File: config.mk
export PLATFORM = ihp-sg13g2
export DESIGN_NAME = alu_sequencer
export DESIGN_NICKNAME = d
export VERILOG_FILES = /design/src/rtl/alu_sequencer.sv
export SDC_FILE = /design/constraint.sdc
export NUM_CORES = 1
export LEC_CHECK = 0
export ABC_AREA = 1
export BUFFER_PORTS_ARGS = -buffer_cell sg13g2_buf_2
export CAP_MARGIN = 20
export CORE_UTILIZATION = 40
export DETAILED_ROUTE_END_ITERATION = 8
export GPL_ROUTABILITY_DRIVEN = 0
export HOLD_SLACK_MARGIN = 0.08
export PLACE_DENSITY = 0.64
export SLEW_MARGIN = 10
export SYNTH_ARGS = -nofsm -noshare
export SYNTH_HDL_FRONTEND = slang
export SYNTH_SLANG_ARGS = --single-unit
export TNS_END_PERCENT = 10
File: constraint.sdc
create_clock -name clk -period 1.85 [get_ports clk]
set_input_delay 0.0925 -clock clk [delete_from_list [all_inputs] [get_ports clk]]
set_output_delay 0.0925 -clock clk [all_outputs]
set_load 0.02 [all_outputs]
File: src/rtl/alu_sequencer.sv
// alu_sequencer
//   Multi-cycle control sequencer for a combinational ALU. It accepts 16-bit
//   instruction words over a valid/ready handshake and decodes them into ALU
//   group enables and an op code. Operands come from an internal 8 x N
//   register file. The ALU result and carry are captured and written back.
//
//   Instruction word: [15:13] class (000 arith, 001 shift, 010 load),
//   [12:10] op, [9:7] rd, [6:4] rs1, [3:1] rs2, [0] imm flag.
//   When the imm flag is set, the next word is the immediate and replaces rs2.
//
// Ports
//   clk, reset          clock; synchronous active-high reset
//   instr_valid/ready   handshake for instruction and immediate words
//   instr_data          instruction or immediate word
//   done                one-cycle pulse during writeback
//   error               one-cycle pulse after an illegal instruction is accepted
//   dbg_addr/dbg_data   combinational debug read of the register file
//   carry_flag          current carry flag
//   alu_*               registered ALU controls, nonzero only in EXEC
//   alu_result/alu_carry_out  ALU outputs, captured at the end of EXEC
//
// Configuration
//   ALU_SEQ_R0_ZERO_EN  when defined, R0 reads as zero and writes to it are
//                       dropped. Carry and done behave as usual.
//
// State | Meaning
// IDLE  | waiting for an instruction word
// IMM   | imm instruction latched, waiting for the immediate word
// EXEC  | alu_* driven; ALU result and carry captured at the end of the cycle
// WB    | done high; R[rd] and carry_flag written at the end of the cycle
module alu_sequencer #(
  parameter int N = 16
) (
  input  logic         clk,
  input  logic         reset,
  input  logic         instr_valid,
  output logic         instr_ready,
  input  logic [15:0]  instr_data,
  output logic         done,
  output logic         error,
  input  logic [2:0]   dbg_addr,
  output logic [N-1:0] dbg_data,
  output logic         carry_flag,
  output logic [N-1:0] alu_operand1,
  output logic [N-1:0] alu_operand2,
  output logic         alu_carry_in,
  output logic         alu_enable_alu,
  output logic         alu_enable_shift,
  output logic         alu_enable_load,
  output logic [2:0]   alu_operation,
  input  logic [N-1:0] alu_result,
  input  logic         alu_carry_out
);

  typedef enum logic [1:0] {IDLE, IMM, EXEC, WB} stateT;

  localparam logic [2:0] CLS_ARITH = 3'd0;
  localparam logic [2:0] CLS_SHIFT = 3'd1;
  localparam logic [2:0] CLS_LOAD  = 3'd2;

  stateT        state;
  logic [15:4]  instrReg;   // class, op, rd, rs1 of the instruction in flight
  logic [N-1:0] resultReg;
  logic         carryReg;
  logic [N-1:0] regFile [8];

  logic         accept;
  logic         launchNow;
  logic [15:4]  launchHi;
  logic [N-1:0] launchOp2;

  function automatic logic [N-1:0] readReg(input logic [2:0] addr);
`ifdef ALU_SEQ_R0_ZERO_EN
    return (addr == 3'd0) ? '0 : regFile[addr];
`else
    return regFile[addr];
`endif
  endfunction

  function automatic logic isIllegal(input logic [2:0] cls, input logic [2:0] op);
    return (cls > CLS_LOAD) || ((cls == CLS_SHIFT) && (op > 3'd4));
  endfunction

  assign instr_ready = !reset && ((state == IDLE) || (state == IMM));
  assign accept      = instr_valid && instr_ready;
  assign dbg_data    = readReg(dbg_addr);

  // From IDLE the ALU is launched straight from the offered word. From IMM it
  // is launched from the latched instruction, and the offered word is operand2.
  always_comb begin
    launchHi  = instr_data[15:4];
    launchOp2 = readReg(instr_data[3:1]);
    launchNow = 1'b0;
    if (state == IMM) begin
      launchHi  = instrReg;
      launchOp2 = instr_data[N-1:0];
      launchNow = accept;
    end else if (state == IDLE) begin
      launchNow = accept && !instr_data[0] && !isIllegal(instr_data[15:13], instr_data[12:10]);
    end
  end

  always_ff @(posedge clk) begin
    if (reset) begin
      state            <= IDLE;
      instrReg         <= '0;
      resultReg        <= '0;
      carryReg         <= 1'b0;
      carry_flag       <= 1'b0;
      done             <= 1'b0;
      error            <= 1'b0;
      alu_operand1     <= '0;
      alu_operand2     <= '0;
      alu_carry_in     <= 1'b0;
      alu_enable_alu   <= 1'b0;
      alu_enable_shift <= 1'b0;
      alu_enable_load  <= 1'b0;
      alu_operation    <= 3'd0;
      regFile          <= '{default: '0};
    end else begin
      done  <= 1'b0;
      error <= 1'b0;
      case (state)
        IDLE: begin
          if (accept) begin
            if (isIllegal(instr_data[15:13], instr_data[12:10])) begin
              error <= 1'b1;
            end else begin
              instrReg <= instr_data[15:4];
              state    <= instr_data[0] ? IMM : EXEC;
            end
          end
        end
        IMM: begin
          if (accept) state <= EXEC;
        end
        EXEC: begin
          resultReg        <= alu_result;
          carryReg         <= alu_carry_out;
          alu_operand1     <= '0;
          alu_operand2     <= '0;
          alu_carry_in     <= 1'b0;
          alu_enable_alu   <= 1'b0;
          alu_enable_shift <= 1'b0;
          alu_enable_load  <= 1'b0;
          alu_operation    <= 3'd0;
          done             <= 1'b1;
          state            <= WB;
        end
        WB: begin
`ifdef ALU_SEQ_R0_ZERO_EN
          if (instrReg[9:7] != 3'd0) regFile[instrReg[9:7]] <= resultReg;
`else
          regFile[instrReg[9:7]] <= resultReg;
`endif
          carry_flag <= carryReg;
          state      <= IDLE;
        end
        default: state <= IDLE;
      endcase

      // Operands are latched here, so rd == rs1/rs2 is safe.
      if (launchNow) begin
        alu_operand1     <= readReg(launchHi[6:4]);
        alu_operand2     <= launchOp2;
        alu_carry_in     <= carry_flag;
        alu_enable_alu   <= (launchHi[15:13] == CLS_ARITH);
        alu_enable_shift <= (launchHi[15:13] == CLS_SHIFT);
        alu_enable_load  <= (launchHi[15:13] == CLS_LOAD);
        alu_operation    <= launchHi[12:10];
      end
    end
  end

endmodule

Word level (Yosys, flattened, before mapping). Cells that the tools add are included.

Register bits after elaboration: 201. Output and inout bits: 59. Input port bits: 39. Logic and storage cells: 95.

Bitwise gates (word level): 7. $lt $le $gt $ge: 7. Muxes and demuxes: 33. Reductions and logical operators: 17. Eq/ne operators: 9.

Operators by type and width (count): two-way mux 16 bit (11); binary-select mux 16 bit (select 3 bit) (3); bitwise mux 128 bit (1); demux 16 bit (select 3 bit) (1); >= comparator 4 bit (second input constant) (4); NOT 3 -> 4 bit (4); two-way mux 12 bit (1); two-way mux 1 bit (9); two-way mux 2 bit (4); one-hot mux 2 bit (4 select lines) (1); == test 3 x 1 -> 1 bit (second input constant) (2); logical AND 1 bit (6); two-way mux 3 bit (2); inequality test 2 bit (second input constant) (3); AND reduction 3 bit (2); == test 2 bit (second input constant) (2); < comparator 4 x 1 -> 1 bit (second input constant) (1); == test 3 x 2 -> 1 bit (second input constant) (1); greater-than comparator 3 x 2 -> 1 bit (second input constant) (1); greater-than comparator 3 bit (second input constant) (1); logical NOT 1 bit (3); logical NOT 3 bit (1); NOT 1 bit (3); OR reduction 3 bit (1); other kinds (4) (5).

Logic depth before layout (Yosys ltp). Gate-level depths: netlist of the first run.

Word-level depth: 9. Gate-level depth with buffers: 12. Gate-level depth less buffers: 11.

Worst setup path after synthesis of the first run. No wires, ideal clock.

Kind: reg-to-reg. Start point: register state[0]. End point: register alu_operand1[1]. Data arrival time: 0.962 ns. Stages on the path, launching flop included: 13. Path buffers: 4. Period minus slack after synthesis: 1.089 ns. Library setup time: 0.126 ns. Slack: 0.761 ns. Path through: dfrbpq_1 -> buf_8 -> nand2_2 -> nand2_2 -> buf_8 -> nand2_2 -> buf_8 -> buf_4 -> nand2_1 -> nand3_1 -> nand3_1 -> nand3_1 -> a21oi_1.

Longest elaborated chain between the ends: 9. Elaborated cells between the ends (all ways): 17. Those cells by class: eq/ne: 2; mux: 7; bitwise: 1; reduce/logical: 7.

RTL lines: start, declared (RTL line 61) `stateT state;`; start signal, assigned (RTL line 130) `state <= instr_data[0] ? IMM : EXEC;`; branches (longest 9 deep; another with binary-select mux 16 bit (select 3 bit)); end signal, assigned (RTL line 164) `alu_operand1 <= readReg(launchHi[6:4]);`; end, declared (RTL line 44) `output logic [N-1:0] alu_operand1,`.

Parallel ways; which one is timed is not known. The select of a mux whose other input is x is not followed. A chain may end at the register's enable or synchronous reset.

Worst setup path after layout of the first run.
Start point: input reset. End point: register alu_operand1[8].

Longest elaborated chain between the ends: 8. Elaborated cells between the ends (all ways): 9. Those cells by class: mux: 3; reduce/logical: 6.

RTL lines: start, declared (RTL line 35) `input logic reset,`; logical NOT 1 bit (RTL line 84) `assign instr_ready = !reset && ((state == IDLE) || (state == IMM));`; logical AND 1 bit (RTL line 84); logical AND 1 bit (RTL line 85) `assign accept = instr_valid && instr_ready;`; logical AND 1 bit (2 in series) (RTL line 99) `launchNow = accept && !instr_data[0] && !isIllegal(instr_data[15:13], instr_data[12:10]);`; two-way mux 1 bit (RTL line 98) `end else if (state == IDLE) begin`; two-way mux 1 bit (RTL line 94) `if (state == IMM) begin`; two-way mux 16 bit / nonzero test 2 bit (equally long branches).

Parallel ways exist; a longest one is shown, timed or not.

==> impl_metrics.py, run 1 <==
metrics = {
    "cts": {
        "clock_latency_ps": 310,
        "ctsResizeCount": 0,
        "cts_made_buffers": 31,
        "cts_buffer_depth": 3,
        "cts-htree-levels": 2,
        "cts_tree": "done",
        "root_buffer": "buf_8",
        "clkSinkCount": 201,
        "cts.reportedPaths.clkPinSlew_ps": 30,
    },
    "synthesis": {
        "syn-mean-instance-area_um2": 13.3,
        "ys_seq_area_share_pct": 45.0,
        "synth_seq_cells": 201,
        "yosys-top-cells-area": "dfrbpq_1, a21oi_1, o21ai_1",
        "ys_warn_count": 1,
        "synth.distinct_cells": 23,
        "synth_cells": 1644,
        "synth_area_leader_cell": "dfrbpq_1",
        "syn_area_um2": 21900,
        "synth.top_cell.area_share_pct": 45.0,
    },
    "timing": {
        "fmax_mhz": 635,
        "relSlewSlack_pct": 84.0,
        "tns_ps": 0,
        "tightestPinTransition_ps": 402,
        "skew_ps": 7.04,
        "min_period_ps": 1570,
        "hold_violations": 0,
        "fin_crit_sh_pct": 85.1,
        "drv_fanout": 0,
        "setup_viol": 0,
        "slew_violations": 0,
        "rsz0062_at_grt": "no",
        "holdWs_ps": 136,
    },
    "setup_path": {
        "crit_fanout": 8,
        "cp_data_required_time_ps": 2030,
        "crit_arrival_ps": 1760,
        "path_cells": "dlygate4sd3_1 > buf_2 > nor2_2 > nand2_2 > inv_2 > nand4_1 > nand2_1 > buf_1 > nand3_1 > a21oi_1",
        "crit_path_start_kind": "input port",
        "crit_path_max_incr_delay_ps": 360,
        "rrSetupSlack_ps": 280,
        "r2r-start": "state[0]$_SDFFE_PP0P_",
        "crit_slowest_cell": "dlygate4sd3_1",
        "rr_endpoint": "alu_operand1[1]$_SDFFE_PP0P_",
        "reg2regPathDepth": 10,
        "end_kind": "flop",
        "worstSetupPathType": "in -> reg",
    },
    "floorplanning": {
        "die_w_um": 269,
        "dieArea_um2": 72300,
        "core_area_um2": 53800,
        "io_pins": 98,
        "tapcell.inserted": 0,
        "start_util_pct": 40.7,
        "core.rowCount": 61,
        "die_y_um": 269,
    },
    "layout": {
        "insertedDiodeCount": 0,
        "multiInputGateArea_um2": 9600,
        "final_cells": 2095,
        "fillers": 3295,
        "nets": 2132,
        "area_delta_synth_final_pct": 22.0,
        "drive_gt1_share_pct": 8.64,
        "ff_latch_area_um2": 9850,
    },
    "detailed_routing": {
        "drcViolationCount": 0,
        "ant_nets": 0,
        "dr.pass1.iters": 5,
        "num_vias": 12900,
        "routed_wl_mm": 61.6,
        "drtIter0Drc": 1125,
        "avgRoutedWirePerCell_um": 29.4,
        "via_per_inst": 6.17,
    },
    "min_path": {
        "hp-start": "instr_data[0]",
        "worst_hold_path_type": "in -> reg",
        "min_to": "state[0]$_SDFFE_PP0P_",
        "hold_depth": 5,
    },
    "global_route": {
        "grt_max_degree": 9,
        "grtUsagemetal4_pct": 1.07,
        "grt_antenna_before_repair": 0,
        "metal2_usage_pct": 26.5,
        "busiest_layer": "Metal2",
        "grt_pass1_vias": 12500,
        "grt_util_metal3_pct": 17.5,
        "grt-ovfl-total": 0,
        "grt_usage_pct": 11.0,
        "grt_pass1_wl_mm": 92.3,
    },
    "placed_design": {
        "io_buffers": 97,
        "dp_cells": 2025,
        "hpwl_mm": 49.2,
    },
    "power": {
        "p_per_area_nw_per_um2": 402,
        "ir_drop_uv": 10800,
        "leakage_nw": 1810,
    },
    "outcome": {
        "run_status": "completed",
    },
    "flow_run": {
        "cap_viol_max_count": 0,
    },
}
-- cells in the mapped netlist --
library cell and count:
dfrbpq_1 201, buf_8 6, nor4_1 1, buf_4 12, buf_2 33, nand3_1 221, o21ai_1 246, buf_1 109
a21oi_1 328, nor2b_1 1, inv_1 177, inv_2 3, nand2_2 7, nor3_1 2, and3_1 1, nor2_2 4
nand4_1 2, a22oi_1 32, inv_4 4, a221oi_1 1, tiehi 1, nor2_1 11, nand2_1 241
-- what timing repair did --
| action | 4_1_cts | 5_1_grt |
|---|---|---|
| setup buffers | 0 | 4 |
| hold buffers | 31 | 0 |
| setup endpoints to repair | 0 | 8 |
| hold endpoints to repair | 34 | 0 |
-- where the power goes --
group / internal, mW / switching, mW
clock: 2.46 / 1.35
sequential: 5.94 / 0.0203
combinational: 0.313 / 0.636
total: 8.72 / 2.01
-- routing by layer --
layer / wire (µm) / vias up / part of all wire (%)
Metal5: 88 / - / 0.14
Metal4: 4980 / 16 / 8.1
Metal3: 27500 / 604 / 45
Metal2: 29000 / 5913 / 47
Metal1: - / 6402 / -
-- worst max-delay path by stage --
stage                          start                            to  slack, ps  cells after the start
4_1_cts                        reset  alu_operand2[0]$_SDFFE_PP0P_        100                     12
3_5_place_dp   state[1]$_SDFFE_PP0P_  alu_operand2[0]$_SDFFE_PP0P_        130                     10
6_report                       reset  alu_operand1[8]$_SDFFE_PP0P_        280                     10
3_3_place_gp                   reset  alu_operand2[0]$_SDFFE_PP0P_        130                     11
5_1_grt        state[0]$_SDFFE_PP0P_  alu_operand1[1]$_SDFFE_PP0P_        140                     10
2_1_floorplan  state[0]$_SDFFE_PP0P_  alu_operand1[1]$_SDFFE_PP0P_        760                     12
-- stage by stage --
stage	utilization [%]	power, mW	worst slack, ps	cell area (µm²)
2_1_floorplan	-	6.59	761	23300
4_1_cts	49.5	10.7	99.3	26600
3_5_place_dp	45.9	6.90	129	24700
3_3_place_gp	45.9	6.89	131	24700
5_1_grt	49.6	11.0	143	26700
6_report	49.6	10.7	276	26700
-- cell type report --
cell class,count,share of cell area [%]
flip-flops and latches,201,36.9
multi-input cells,1098,35.9
repair buffers,376,12.5
clock inverters,1,0.0204
clock buffers,34,5.37
inverters,184,3.85
tie cells,201,5.46
-- registers in the layout, summed over array words and instances, names as in the netlist, 2 cells and up --
register and cells:
alu_operand1 16, alu_operand2 16, alu_operation 3, instrReg 12, regFile 128, resultReg 16
state 2
-- cells in the final DEF (no fill, tap or decap), drive strengths merged --
cell	n
o21ai	246
a221oi	1
nor3	2
nand4	2
and3	1
dlygate4sd3	31
nor4	1
buf	379
nor2b	1
nand3	221
tiehi	201
inv	185
dfrbpq	201
nor2	15
a22oi	32
a21oi	328
nand2	248
-- worst max-delay path: cells and delay by family --
kind                   cells  cell delay [ps]
buffers and inverters      4              780
AO/OA/AOI/OAI              1              100
AND/OR/NAND/NOR            5              780
-- kinds of logic (layout without fill, tap and decap cells) --
group / count (synthesis) / after routing / synth area share (%)
AOI/OAI and AO/OA: 607 / 607 / 25.4
buffers and inverters: 344 / 595 / 11.1
DFF: 201 / 201 / 45.0
other: 1 / 201 / 0.0332
and+or+nand+nor: 491 / 491 / 18.4
Note: power is estimated with default switching activity, not from simulation.
==> run 2: changes to the inputs <==
--- a/config.mk
+++ b/config.mk
@@ -8,11 +8,11 @@
 export ABC_AREA = 1
 export BUFFER_PORTS_ARGS = -buffer_cell sg13g2_buf_2
 export CAP_MARGIN = 20
-export CORE_UTILIZATION = 40
+export CORE_UTILIZATION = 58
 export DETAILED_ROUTE_END_ITERATION = 8
 export GPL_ROUTABILITY_DRIVEN = 0
 export HOLD_SLACK_MARGIN = 0.08
-export PLACE_DENSITY = 0.64
+export PLACE_DENSITY = 0.85
 export SLEW_MARGIN = 10
 export SYNTH_ARGS = -nofsm -noshare
 export SYNTH_HDL_FRONTEND = slang
==> impl_metrics.py, run 2 (same netlist as run 1, synthesis figures left out) <==
metrics = {
    "timing": {
        "hold_violations": 0,
        "tns_ps": 0,
        "min_period_ps": 1670,
        "setup_viol": 0,
        "fmax_mhz": 598,
        "relSlewSlack_pct": 81.5,
        "rsz0062_at_grt": "no",
        "tightestPinTransition_ps": 464,
        "drv_fanout": 0,
        "fin_crit_sh_pct": 90.3,
        "slew_violations": 0,
        "skew_ps": 8.19,
    },
    "cts": {
        "cts_made_buffers": 31,
        "root_buffer": "buf_8",
        "cts.reportedPaths.clkPinSlew_ps": 30,
        "clock_latency_ps": 310,
        "clkSinkCount": 201,
        "cts_tree": "done",
        "cts_buffer_depth": 3,
        "cts_setup_buffers": 0,
        "cts-htree-levels": 2,
    },
    "global_route": {
        "grt_antenna_before_repair": 0,
        "grt_max_degree": 9,
        "grt_usage_pct": 14.4,
        "grt-ovfl-total": 0,
        "grt_pass1_wl_mm": 87.5,
        "grt_pass1_vias": 12300,
    },
    "layout": {
        "largest_reg_flops": 128,
        "area_delta_synth_final_pct": 21.3,
        "insertedDiodeCount": 0,
        "regMostFlops": "regFile",
        "drive_gt1_share_pct": 8.41,
        "final_core_util_pct": 71.0,
        "nets": 2118,
        "final_cell_mix": "a21oi_1, o21ai_1, nand2_1",
        "final_common_cell": "a21oi_1",
    },
    "power": {
        "p_sw_mw": 1.97,
        "p_per_area_nw_per_um2": 402,
        "sequentialPowerShare_pct": 55.8,
        "ir_drop_uv": 10000,
        "p_clk_share_pct": 35.4,
        "power.share.switching_pct": 18.5,
        "p_int_mw": 8.71,
        "comb_power_share_pct": 8.8,
        "leakage_nw": 835,
    },
    "setup_path": {
        "cp_data_required_time_ps": 2030,
        "crit_arrival_ps": 1860,
        "crit_path_start_kind": "flop",
        "end_kind": "flop",
        "rrSetupSlack_ps": 180,
        "crit_fanout": 8,
        "worstSetupPathType": "reg -> reg",
    },
    "detailed_routing": {
        "via_per_inst": 6.47,
        "num_vias": 13500,
        "drcViolationCount": 0,
        "avgRoutedWirePerCell_um": 28.1,
        "dr.pass1.iters": 5,
        "routed_wl_mm": 58.4,
        "ant_nets": 0,
        "drtIter0Drc": 1548,
    },
    "flow_run": {
        "cap_viol_max_count": 0,
    },
    "floorplanning": {
        "die_w_um": 229,
        "core_area_um2": 37400,
        "start_util_pct": 58.5,
        "die_y_um": 229,
        "dieArea_um2": 52600,
        "tapcell.inserted": 0,
        "io_pins": 98,
        "core.rowCount": 51,
    },
    "placed_design": {
        "hpwl_mm": 45.8,
        "io_buffers": 97,
    },
    "min_path": {
        "worst_hold_path_type": "in -> reg",
    },
    "outcome": {
        "run_status": "completed",
    },
}
==> run 2: cell types whose count changed in the layout (fill, tap and decap cells not counted) <==
| cell | change |
|---|---|
| buf_1 | -6 |
| buf_2 | -6 |
| buf_4 | +3 |
| buf_8 | -3 |
| dlygate4sd3_1 | -2 |
==> run 2: critical path, stage by stage, from the launching register on <==
cell and delay (ps):
dfrbpq_1 260, inv_4 60, nand2_2 70, buf_1 160
nand2_2 120, nand2_2 110, buf_2 170, buf_1 200
nand3_1 130, nand3_1 70, nand3_1 110, a21oi_1 80
==> run 2: through the flow <==
step	instance area (µm²)	power [mW]	hold WS [ps]	cells	setup WS (ps)
final	26500	10.7	110	2081	179
after detailed placement	24600	6.87	260	2017	242
after global routing	26500	10.9	94.2	2081	83.5
after global placement	24600	6.85	258	2017	336
after CTS	26500	10.6	90.7	2081	231
after floorplan	23300	6.59	192	1844	761
==> run 2: worst paths after layout <==
path	startpoint	end	cells after the start
max	state[1]$_SDFFE_PP0P_	alu_operand1[5]$_SDFFE_PP0P_	11
min	instr_data[15]	error$_SDFF_PP0_	4
max reg2reg	state[1]$_SDFFE_PP0P_	alu_operand1[5]$_SDFFE_PP0P_	11
min reg2reg	instrReg[15]$_SDFFE_PP0P_	instrReg[15]$_SDFFE_PP0P_	2
==> run 2: final cells by class <==
cell class,instances,area [µm²]
Fill cell,1784,10800
Sequential cell,201,9850
Inverter,184,1030
Multi-Input combinational cell,1098,9600
Tie cell,201,1460
Clock inverter,1,5.44
Timing Repair Buffer,362,3170
Clock buffer,34,1430
==> run 2: repair_timing <==
item / 4_1_cts / 5_1_grt
hold buffers: 29 / 0
resized for setup: 0 / 0
endpoints found under the hold margin: 32 / 0
==> run 2: layer usage <==
| layer | vias up | global-route usage (%) | wire, µm |
|---|---|---|---|
| Metal5 | - | 0 | 324 |
| Metal4 | 37 | 1.21 | 6630 |
| Metal3 | 986 | 21.8 | 24900 |
| Metal2 | 6029 | 36.0 | 26500 |
| Metal1 | 6408 | - | - |
==> run 2: power by group through the flow <==
stage               logic [mW]  registers (mW)  clock network, mW
floorplan                0.581            6.01                  0
finish                   0.935            5.96               3.78
CTS                      0.904            5.96               3.78
detailed placement       0.860            6.01                  0
global route              1.02            5.96               3.92
global placement         0.836            6.01                  0
==> run 3: changes to the inputs <==
--- a/config.mk
+++ b/config.mk
@@ -5,7 +5,6 @@
 export SDC_FILE = /design/constraint.sdc
 export NUM_CORES = 1
 export LEC_CHECK = 0
-export ABC_AREA = 1
 export BUFFER_PORTS_ARGS = -buffer_cell sg13g2_buf_2
 export CAP_MARGIN = 20
 export CORE_UTILIZATION = 58
==> impl_metrics.py, run 3 <==
metrics = {
    "timing": {
        "tns_ps": 0,
        "skew_ps": 7.72,
        "fmax_mhz": 604,
        "rsz0062_at_grt": "no",
        "slew_violations": 0,
        "setup_viol": 0,
        "hold_violations": 0,
        "fin_crit_sh_pct": 89.5,
        "tightestPinTransition_ps": 497,
        "relSlewSlack_pct": 80.2,
        "min_period_ps": 1660,
        "drv_fanout": 0,
    },
    "layout": {
        "final_area_um2": 26300,
        "final_cell_mix": "nand2_1, dfrbpq_1, tiehi",
        "insertedDiodeCount": 0,
        "nets": 1760,
        "largest_reg_flops": 128,
        "drive_gt1_share_pct": 9.52,
        "area_delta_synth_final_pct": 19.0,
        "fillers": 1614,
        "final_common_cell": "nand2_1",
        "final_core_util_pct": 70.0,
        "regMostFlops": "regFile",
    },
    "power": {
        "p_int_mw": 8.81,
        "p_sw_mw": 1.72,
        "leakage_nw": 878,
        "power.share.switching_pct": 16.4,
        "sequentialPowerShare_pct": 56.8,
        "p_clk_share_pct": 35.6,
        "ir_drop_uv": 5120,
        "p_per_area_nw_per_um2": 401,
        "comb_power_share_pct": 7.6,
    },
    "synthesis": {
        "ys_seq_area_share_pct": 44.6,
        "synth.distinct_cells": 29,
        "synth.top_cell.area_share_pct": 44.6,
        "ys_top_cells_by_count": "nand2_1, dfrbpq_1, a21oi_1",
        "ys_warn_count": 1,
        "synth_area_leader_cell": "dfrbpq_1",
        "synth_seq_cells": 201,
        "yosysMostFrequentCell": "nand2_1",
        "syn-mean-instance-area_um2": 16.6,
        "syn_area_um2": 22100,
        "synth_cells": 1330,
        "synth_top_flop_cell": "dfrbpq_1",
        "yosys-top-cells-area": "dfrbpq_1, mux4_1, nand2_1",
    },
    "setup_path": {
        "crit_fanout": 8,
        "reg2regPathDepth": 6,
        "critical_path.top_delay_family": "compound AO/OA/AOI/OAI gates",
        "crit_slowest_cell": "o21ai_1",
        "cp_data_required_time_ps": 2030,
        "rrSetupSlack_ps": 190,
        "end_kind": "flop",
        "r2r-start": "state[1]$_SDFFE_PP0P_",
        "rr_endpoint": "alu_operand1[7]$_SDFFE_PP0P_",
        "crit_path_max_incr_delay_ps": 350,
        "cp-endpoint": "alu_operand1[7]$_SDFFE_PP0P_",
        "path_cells": "buf_1 > nor2b_1 > o21ai_1 > buf_2 > a221oi_1 > a21o_1",
        "critPathBufInv": 2,
        "crit_arrival_ps": 1840,
        "crit_path_start_kind": "flop",
        "crit_start": "state[1]$_SDFFE_PP0P_",
        "worstSetupPathType": "reg -> reg",
        "path_depth": 6,
    },
    "floorplanning": {
        "die_w_um": 230,
        "core_area_um2": 37600,
        "start_util_pct": 58.8,
        "io_pins": 98,
        "core.rowCount": 51,
        "dieArea_um2": 53000,
        "die_y_um": 230,
        "tapcell.inserted": 0,
    },
    "detailed_routing": {
        "avgRoutedWirePerCell_um": 29.4,
        "ant_nets": 0,
        "num_vias": 10800,
        "drcViolationCount": 0,
        "via_per_inst": 6.28,
        "dr.pass1.iters": 5,
        "routed_wl_mm": 50.6,
        "drtIter0Drc": 973,
    },
    "global_route": {
        "grt_pass1_vias": 10700,
        "grt_pass1_wl_mm": 77.1,
        "grt_max_degree": 9,
        "grt-ovfl-total": 0,
        "grt_antenna_before_repair": 0,
        "grt_usage_pct": 12.5,
    },
    "cts": {
        "cts_made_buffers": 31,
        "cts-htree-levels": 2,
        "ctsResizeCount": 0,
        "cts_buffer_depth": 3,
        "root_buffer": "buf_8",
        "clkSinkCount": 201,
        "cts.reportedPaths.clkPinSlew_ps": 30,
        "cts_tree": "done",
        "clock_latency_ps": 300,
    },
    "min_path": {
        "worst_hold_path_type": "in -> reg",
        "hold_depth": 4,
        "hp-start": "instr_data[4]",
    },
    "placed_design": {
        "dpl_cell_area_um2": 24300,
        "io_buffers": 97,
        "hpwl_mm": 38.4,
    },
    "outcome": {
        "run_status": "completed",
    },
    "flow_run": {
        "cap_viol_max_count": 0,
    },
}
## run 3: cell count changes in the layout (fill, tap and decap cells not counted), sizes merged, moves of 12 or more
cell    change
a21o       +38
a21oi     -161
a221oi     +15
a22oi      -17
buf        -87
inv        -32
mux2       +90
mux4       +66
nand2      +12
nand2b     +18
nand3     -213
nor2      +106
nor3       +18
o21ai     -228
## run 3: timing repair
action | in CTS | in global routing
setup buffers | 0 | 0
hold endpoints to repair | 32 | 0
hold buffers | 32 | 0
## run 3: how the worst min path moves through the flow
stage | end
finish | instrReg[4]$_SDFFE_PP0P_
global placement | resultReg[13]$_SDFFE_PP0P_
floorplan | carryReg$_SDFFE_PP0P_
detailed placement | state[0]$_SDFFE_PP0P_
CTS | instrReg[4]$_SDFFE_PP0P_
global route | alu_operand2[15]$_SDFFE_PP0P_
## run 3: kinds of logic after synthesis
group / count (synthesis) / synth area share [%]
other cells: 1 / 0.0329
mux: 156 / 18.8
flops: 201 / 44.6
buf+inv: 272 / 9.40
simple gates: 446 / 15.6
compound gates: 254 / 11.6
## run 3: power groups by stage
stage               registers [mW]  logic [mW]  clock network, mW
floorplan                     6.04       0.589                  0
global placement              6.03       0.711                  0
detailed placement            6.03       0.725                  0
CTS                           5.98       0.775               3.75
global route                  5.98       0.849               3.89
finish                        5.98       0.795               3.75
## run 3: metal layers
metal	vias up	GRT usage [%]	wire (µm)
Metal1	5247	-	-
Metal2	4996	30.8	24600
Metal3	556	19.3	22000
Metal4	21	1.21	3840
Metal5	-	0	177
## run 3: cell type report
cell class	count	area (µm²)	area share (%)
clock buffers	34	1430	5.45
multi-input cells	856	10200	38.7
repair buffers	278	2550	9.71
clock inverters	1	5.44	0.0207
tie cells	201	1460	5.55
flip-flops and latches	201	9850	37.5
inverters	152	827	3.15
## run 3: stage by stage
step	hold WS, ps	instances	total power, mW	setup slack [ps]
after CTS	89.8	1723	10.5	226
after floorplan	198	1530	6.63	634
after global placement	265	1656	6.74	320
after global routing	93.3	1723	10.7	46.0
final	114	1723	10.5	193
after detailed placement	267	1656	6.76	262
## run 3: tightest hold or removal path: stages
cell and delay (ps):
buf_2 70, inv_1 70, mux2_1 110, nor2_1 30
